## config.mk

```make
export PLATFORM = asap7
export DESIGN_NAME = traffic_light_monitor
export DESIGN_NICKNAME = d
export VERILOG_FILES = /design/src/rtl/traffic_light_monitor.sv
export SDC_FILE = /design/constraint.sdc
export NUM_CORES = 1
export LEC_CHECK = 0
export BUFFER_PORTS_ARGS = -buffer_cell BUFx2_ASAP7_75t_R
export CAP_MARGIN = 20
export CORE_ASPECT_RATIO = 1.5
export CORE_MARGIN = 0.75
export CORE_UTILIZATION = 55
export CORNER = TC
export CTS_BUF_LIST = BUFx4_ASAP7_75t_R BUFx8_ASAP7_75t_R BUFx16f_ASAP7_75t_R
export CTS_CLUSTER_DIAMETER = 10
export CTS_CLUSTER_SIZE = 24
export DETAILED_ROUTE_END_ITERATION = 6
export PLACE_DENSITY = 0.77
export SKIP_LAST_GASP = 1
export SYNTH_ARGS = -nofsm -noshare
export SYNTH_HDL_FRONTEND = slang
export SYNTH_SLANG_ARGS = --single-unit
```

## constraint.sdc

```tcl
# times in ps, capacitances in fF
create_clock -name clk -period 410 [get_ports clk]
set_input_delay 41 -clock clk [delete_from_list [all_inputs] [get_ports clk]]
set_output_delay 41 -clock clk [all_outputs]
set_load 1 [all_outputs]
```

## src/rtl/traffic_light_monitor.sv

```systemverilog
// Lamp-side safety monitor for a four-head intersection: validates lamp codes,
// sequencing, yellow/green durations and green conflicts, latching a fault that forces all heads red.
module traffic_light_monitor #(
    parameter int MAX_GREENS    = 1,
    parameter int MIN_YELLOW    = 2,
    parameter int MAX_GREEN_SMP = 200,
    parameter int CNT_W         = 8
) (
    input  logic             clk,
    input  logic             rst,
    input  logic             sample_en,
    input  logic             attention,
    input  logic [3:0][0:2]  ltfs,
    input  logic             clear,
    output logic [3:0]       force_reds,
    output logic             fault,
    output logic [2:0]       fault_code,
    output logic [1:0]       fault_head
);

    typedef enum logic [1:0] {S_INIT, S_RUN, S_FAULT} state_t;

    // Lamp codes as {red, yellow, green}
    localparam logic [2:0] L_RED = 3'b100;
    localparam logic [2:0] L_YEL = 3'b010;
    localparam logic [2:0] L_GRN = 3'b001;
    localparam logic [2:0] L_OFF = 3'b000;

    localparam logic [CNT_W-1:0] MIN_Y_CNT   = CNT_W'(MIN_YELLOW);
    localparam logic [CNT_W-1:0] MAX_G_CNT   = CNT_W'(MAX_GREEN_SMP);
    localparam logic [2:0]       MAX_G_HEADS = 3'(MAX_GREENS);

    state_t                 state_reg;
    logic [3:0][2:0]        prev_reg;
    logic [3:0][CNT_W-1:0]  ycnt_reg;
    logic [3:0][CNT_W-1:0]  gcnt_reg;
    logic [3:0][CNT_W-1:0]  ycnt_next;
    logic [3:0][CNT_W-1:0]  gcnt_next;
    logic                   att_prev_reg;
    logic                   fault_reg;
    logic [2:0]             code_reg;
    logic [1:0]             head_reg;

    logic [3:0] green_vec;
    logic [3:0] code_bad;
    logic [3:0] trans_bad;
    logic [3:0] short_bad;
    logic [3:0] tmo_bad;
    logic       seq_check;
    logic [2:0] n_green;
    logic       conflict;
    logic [2:0] viol_code;
    logic [1:0] viol_head;

    function automatic logic [CNT_W-1:0] sat_inc(input logic [CNT_W-1:0] cnt);
        return (cnt == {CNT_W{1'b1}}) ? cnt : cnt + 1'b1;
    endfunction

    function automatic logic [1:0] lowest(input logic [3:0] v);
        logic [1:0] r;
        r = 2'd0;
        for (int i = 3; i >= 0; i--) begin
            if (v[i]) r = 2'(i);
        end
        return r;
    endfunction

    // Sequence checks are suppressed in attention mode and on the first sample leaving it
    assign seq_check = (state_reg == S_RUN) && !attention && !att_prev_reg;

    for (genvar gi = 0; gi < 4; gi++) begin : g_head
        logic [2:0] cur;
        logic [2:0] prv;
        logic       trans_ok;

        assign cur = ltfs[gi];
        assign prv = prev_reg[gi];

        // Any lit green filament counts toward a conflict, even inside an illegal code
        assign green_vec[gi] = cur[0];
        assign code_bad[gi]  = attention ? !(cur == L_OFF || cur == L_YEL)
                                         : !(cur == L_RED || cur == L_YEL || cur == L_GRN);

        assign trans_ok = (cur == prv)
                       || (prv == L_RED && cur == L_GRN)
                       || (prv == L_GRN && cur == L_YEL)
                       || (prv == L_YEL && cur == L_RED);

        assign trans_bad[gi] = seq_check && !trans_ok;
        assign short_bad[gi] = seq_check && (prv == L_YEL) && (cur == L_RED)
                            && (ycnt_reg[gi] < MIN_Y_CNT);

        assign ycnt_next[gi] = (!attention && cur == L_YEL) ? sat_inc(ycnt_reg[gi]) : '0;
        assign gcnt_next[gi] = (!attention && cur == L_GRN) ? sat_inc(gcnt_reg[gi]) : '0;
        assign tmo_bad[gi]   = (state_reg == S_RUN) && (gcnt_next[gi] != '0)
                            && (gcnt_next[gi] >= MAX_G_CNT);
    end

    always_comb begin
        n_green = 3'd0;
        for (int i = 0; i < 4; i++) begin
            n_green = n_green + {2'b00, green_vec[i]};
        end
        conflict = (n_green > MAX_G_HEADS);
    end

    // Lowest code wins; outside RUN only conflict and code violations can be nonzero
    always_comb begin
        viol_code = 3'd0;
        viol_head = 2'd0;
        if (conflict) begin
            viol_code = 3'd1;
            viol_head = lowest(green_vec);
        end else if (|code_bad) begin
            viol_code = 3'd2;
            viol_head = lowest(code_bad);
        end else if (|trans_bad) begin
            viol_code = 3'd3;
            viol_head = lowest(trans_bad);
        end else if (|short_bad) begin
            viol_code = 3'd4;
            viol_head = lowest(short_bad);
        end else if (|tmo_bad) begin
            viol_code = 3'd5;
            viol_head = lowest(tmo_bad);
        end
    end

    always_ff @(posedge clk or posedge rst) begin
        if (rst) begin
            state_reg    <= S_INIT;
            prev_reg     <= '0;
            ycnt_reg     <= '0;
            gcnt_reg     <= '0;
            att_prev_reg <= 1'b0;
            fault_reg    <= 1'b0;
            code_reg     <= 3'd0;
            head_reg     <= 2'd0;
        end else if (sample_en) begin
            prev_reg     <= ltfs;
            att_prev_reg <= attention;
            case (state_reg)
                S_INIT: begin
                    ycnt_reg <= '0;
                    gcnt_reg <= '0;
                    if (viol_code != 3'd0) begin
                        state_reg <= S_FAULT;
                        fault_reg <= 1'b1;
                        code_reg  <= viol_code;
                        head_reg  <= viol_head;
                    end else begin
                        state_reg <= S_RUN;
                    end
                end
                S_RUN: begin
                    if (viol_code != 3'd0) begin
                        state_reg <= S_FAULT;
                        fault_reg <= 1'b1;
                        code_reg  <= viol_code;
                        head_reg  <= viol_head;
                        ycnt_reg  <= '0;
                        gcnt_reg  <= '0;
                    end else begin
                        ycnt_reg <= ycnt_next;
                        gcnt_reg <= gcnt_next;
                    end
                end
                S_FAULT: begin
                    ycnt_reg <= '0;
                    gcnt_reg <= '0;
                    if (clear && viol_code == 3'd0) begin
                        state_reg <= S_INIT;
                        fault_reg <= 1'b0;
                        code_reg  <= 3'd0;
                        head_reg  <= 2'd0;
                    end
                end
                default: state_reg <= S_INIT;
            endcase
        end
    end

    assign fault      = fault_reg;
    assign fault_code = code_reg;
    assign fault_head = head_reg;
    assign force_reds = {4{fault_reg}};

endmodule

```

==> results summary <==
The run finished, with violations left. The checks that failed: negative setup slack. In this run the tool buffered the top-level ports with 26 buffer cells. The endpoint arrival time on the critical path is 474 ps. The first-pass iteration count of the detailed router came out at 4. The longest clock path from root to sink contains 2 buffers. The violation count after the first detailed-routing iteration came out at 129. The clock skew after layout came out at 5.37 ps.

The register cell area after layout came out at 32.2 µm². The clock tree from TritonCTS is built. The count of vias placed by the detailed router came out at 7166. For this run, design rule violations remaining after detail routing come to 0.

The top-level port count came out at 27. The routed wire length came out at 1.86 mm. With fillers left out, the area of the finished cells amounts to 107 µm². The proportion of register bits with asynchronous set or reset after synthesis is 100%. The routed wire length per instance is 1.84 µm.

The vertical extent of the die is 16.8 µm. The type of element launching the critical path is a flip-flop. The sum of overflow across all layers after global routing came out at 0. The detailed placement HPWL came out at 1.47 mm. The slew at the pin closest to its max-slew limit came out at 161 ps. Of the cells placed in the final design, the portion with a size suffix greater than 1 is 33.3%.

The first global-routing pass estimated 3.07 mm of wire. The final critical path takes up 104% of the cycle. The clock transition at the registers of the reported paths is 26 ps. The post-synthesis area per instance is 0.127 µm². The critical path is of the reg -> reg type. The number of max-slew violations in the final report came out at 0.

The Yosys warning count is 1. OpenSTA, run right after detailed placement, puts the worst setup slack at -21.7 ps. In this run the clock root is driven by a BUFx4_ASAP7_75t_R. The number of instances in the synthesized netlist came out at 677. The number of hold-repair buffers added at the cts stage is 0. The number of global-route vias before repair is 6819. Summing every instance area after synthesis gives 86.1 µm².

Summing all multi-input logic gate instances after layout gives 48.4 µm². The all-layer global routing usage came out at 11.8%. The die covers 197 µm². Setup violations remaining at the end of the flow were counted as 24. The instance area after placement is 104 µm².

The maximum number of pins on one net before global-route repair came out at 52. At the end of routability-driven placement, the weighted congestion stood at 0.639. The critical path required time is 456 ps. The area added between synthesis and finish came out at 24.4%. The count of standard-cell rows is 56. In this run the standard cell core region covers 154 µm². The static leakage power came out at 96.2 nW. The maximum VDD drop came out at 1340 µV.

The number of nets still failing antenna checks after routing came out at 0. The highest fanout seen on the critical path is 6. The max-capacitance violation count is 0. The CTS buffer count is 9.

The later pin in the worst-skew pair is clocked with a latency of 64 ps. The worst max-slew margin expressed relative to the limit came out at 49.6%. Setup repair after global routing could not meet its margin everywhere.

The number of distinct library cells after synthesis is 34. The die boundary width is 11.7 µm. The highest clock rate came out at 2340 MHz.

The number of nets in the final layout is 914. Counting I/O delays and the setup requirement, the final critical path takes 428 ps. The minimum setup slack in the final design came out at -17.8 ps.

The number of diodes added for antenna fixing is 0. The H-tree was split into 3 levels. The total power divided by cell area came out at 3360 nW/µm². The number of clock sinks is 85. The number of hold violations in the final report came out at 0. The filler cells instantiated in the layout total 799.

After synthesis the netlist holds a flip-flop and latch count of 85. The routed via count divided by cell count is 7.08. Power comes to 0.360 mW. The part of the Yosys area used for sequential elements came out at 37.4%.

The tightest min-delay check is of the in -> reg type. The effective utilization at floorplan came out at 55.8%. Among all flip-flop cells after synthesis, the most frequent one is DFFASRHQNx1_ASAP7_75t_R.

The type of element capturing the critical path is a flip-flop.
==> cells by family (layout without fill, tap and decap cells) <==
kind of cell	after synthesis	after routing	synth area share (%)
compound gates	193	193	23.9
flops	85	85	37.4
buf+inv	129	266	7.76
xor+xnor	17	17	3.17
fa+ha+maj	1	1	0.152
other cells	1	85	0.0508
simple gates	251	253	27.5
==> timing repair <==
item | CTS | global route
resized for setup | 12 | 6
setup buffers | 3 | 6
pin swaps | 21 | 18
cloned | 2 | 1
setup endpoints to repair | 38 | 38
==> synth_stat cells (2+ instances only) <==
library cell	number	share of area (%)
XNOR2x2_ASAP7_75t_R	5	0.93
AO21x1_ASAP7_75t_R	74	7.5
AND3x1_ASAP7_75t_R	44	4.5
NOR3x1_ASAP7_75t_R	8	1.5
AO32x1_ASAP7_75t_R	7	0.95
AND5x1_ASAP7_75t_R	6	0.81
OR2x2_ASAP7_75t_R	18	1.8
AO22x1_ASAP7_75t_R	10	1.5
AOI22x1_ASAP7_75t_R	3	0.51
OA211x2_ASAP7_75t_R	13	1.8
OR4x1_ASAP7_75t_R	17	2.0
AND4x1_ASAP7_75t_R	33	3.9
BUFx2_ASAP7_75t_R	27	2.3
NAND2x1_ASAP7_75t_R	34	3.5
OR5x1_ASAP7_75t_R	8	1.1
AND2x2_ASAP7_75t_R	21	2.1
NOR2x1_ASAP7_75t_R	25	2.5
XOR2x2_ASAP7_75t_R	12	2.2
AO33x2_ASAP7_75t_R	2	0.34
OAI21x1_ASAP7_75t_R	20	2.7
BUFx6f_ASAP7_75t_R	2	0.34
OA21x2_ASAP7_75t_R	42	5.0
OA31x2_ASAP7_75t_R	2	0.51
DFFASRHQNx1_ASAP7_75t_R	85	37
INVx1_ASAP7_75t_R	99	5.0
OR3x1_ASAP7_75t_R	37	3.8
AO221x1_ASAP7_75t_R	5	0.85
OAI22x1_ASAP7_75t_R	3	0.51
AOI21x1_ASAP7_75t_R	10	1.4
==> routing by layer <==
layer | track usage [%] | routed length, µm | vias to the layer above
M7 | 0 | 0 | -
M6 | 0 | 0 | 0
M5 | 2.69 | 45 | 0
M4 | 1.95 | 149 | 48
M3 | 27.9 | 1080 | 437
M2 | 24.0 | 589 | 3929
M1 | - | - | 2752
==> path summary, 6_finish.rpt <==
check / start / to / slack [ps] / cells past startpoint
max: gcnt_reg[16] / ycnt_reg[11] / -18 / 10
min: clear / state_reg[1] / 8 / 3
max reg2reg: gcnt_reg[16] / ycnt_reg[11] / -18 / 10
min reg2reg: fault / fault / 58 / 1
max in group asynchronous: rst / gcnt_reg[30] / 287 / 3
min in group asynchronous: rst / fault_code[0] / 9 / 2
==> area by class of cell <==
type	count	area share [%]
multi-input cells	464	45.2
flip-flops and latches	85	30.1
repair buffers	153	12.9
inverters	99	4.06
tie cells	85	3.47
well taps	112	3.05
clock buffers	11	1.05
clock inverters	3	0.163
==> layout by cell type, fill, tap and decap left out, types with 3 or more instances in the layout <==
cell type / instances
BUFx6f_ASAP7_75t_R: 14
OR3x1_ASAP7_75t_R: 36
NOR3x1_ASAP7_75t_R: 8
BUFx4_ASAP7_75t_R: 11
AOI21x1_ASAP7_75t_R: 10
OA21x2_ASAP7_75t_R: 42
AND4x1_ASAP7_75t_R: 32
AND5x1_ASAP7_75t_R: 5
AO21x1_ASAP7_75t_R: 72
AOI22x1_ASAP7_75t_R: 3
TIEHIx1_ASAP7_75t_R: 85
NAND2x2_ASAP7_75t_R: 3
NAND2x1_ASAP7_75t_R: 31
AND3x1_ASAP7_75t_R: 39
XOR2x2_ASAP7_75t_R: 12
XNOR2x2_ASAP7_75t_R: 5
OR5x1_ASAP7_75t_R: 8
DFFASRHQNx1_ASAP7_75t_R: 85
OAI22x1_ASAP7_75t_R: 3
AO32x1_ASAP7_75t_R: 7
OR2x2_ASAP7_75t_R: 18
OAI21x1_ASAP7_75t_R: 20
INVx2_ASAP7_75t_R: 4
INVx1_ASAP7_75t_R: 98
AO221x1_ASAP7_75t_R: 5
BUFx2_ASAP7_75t_R: 26
AO22x1_ASAP7_75t_R: 10
OR4x1_ASAP7_75t_R: 17
AND2x2_ASAP7_75t_R: 20
AND3x4_ASAP7_75t_R: 5
OA211x2_ASAP7_75t_R: 13
NOR2x1_ASAP7_75t_R: 25
BUFx3_ASAP7_75t_R: 113
==> critical path: stages (launching register included) <==
cell                     delay [ps]
DFFASRHQNx1_ASAP7_75t_R          65
OR4x1_ASAP7_75t_R                45
OR4x1_ASAP7_75t_R                38
OA211x2_ASAP7_75t_R              37
OA211x2_ASAP7_75t_R              38
NOR3x1_ASAP7_75t_R               21
AND4x2_ASAP7_75t_R               50
AND4x1_ASAP7_75t_R               43
BUFx6f_ASAP7_75t_R               23
AND4x1_ASAP7_75t_R               28
AO21x1_ASAP7_75t_R               18
==> power breakdown <==
group | switching (mW) | total [mW] | internal [mW]
combinational | 0.0423 | 0.0767 | 0.0343
clock | 0.0780 | 0.128 | 0.0500
sequential | 0.00469 | 0.155 | 0.151
==> metrics by stage <==
step / TNS (ps) / utilization, % / cells / hold slack [ps]
2_1_floorplan: -554 / - / 761 / 55.2
3_3_place_gp: -253 / 67.2 / 986 / 58.0
3_5_place_dp: -343 / 67.2 / 986 / 57.7
4_1_cts: -175 / 68.8 / 1005 / 7.11
5_1_grt: -367 / 69.4 / 1012 / 5.36
6_report: -189 / 69.4 / 1012 / 8.21
No activity file was read; power rests on OpenSTA's default activity.
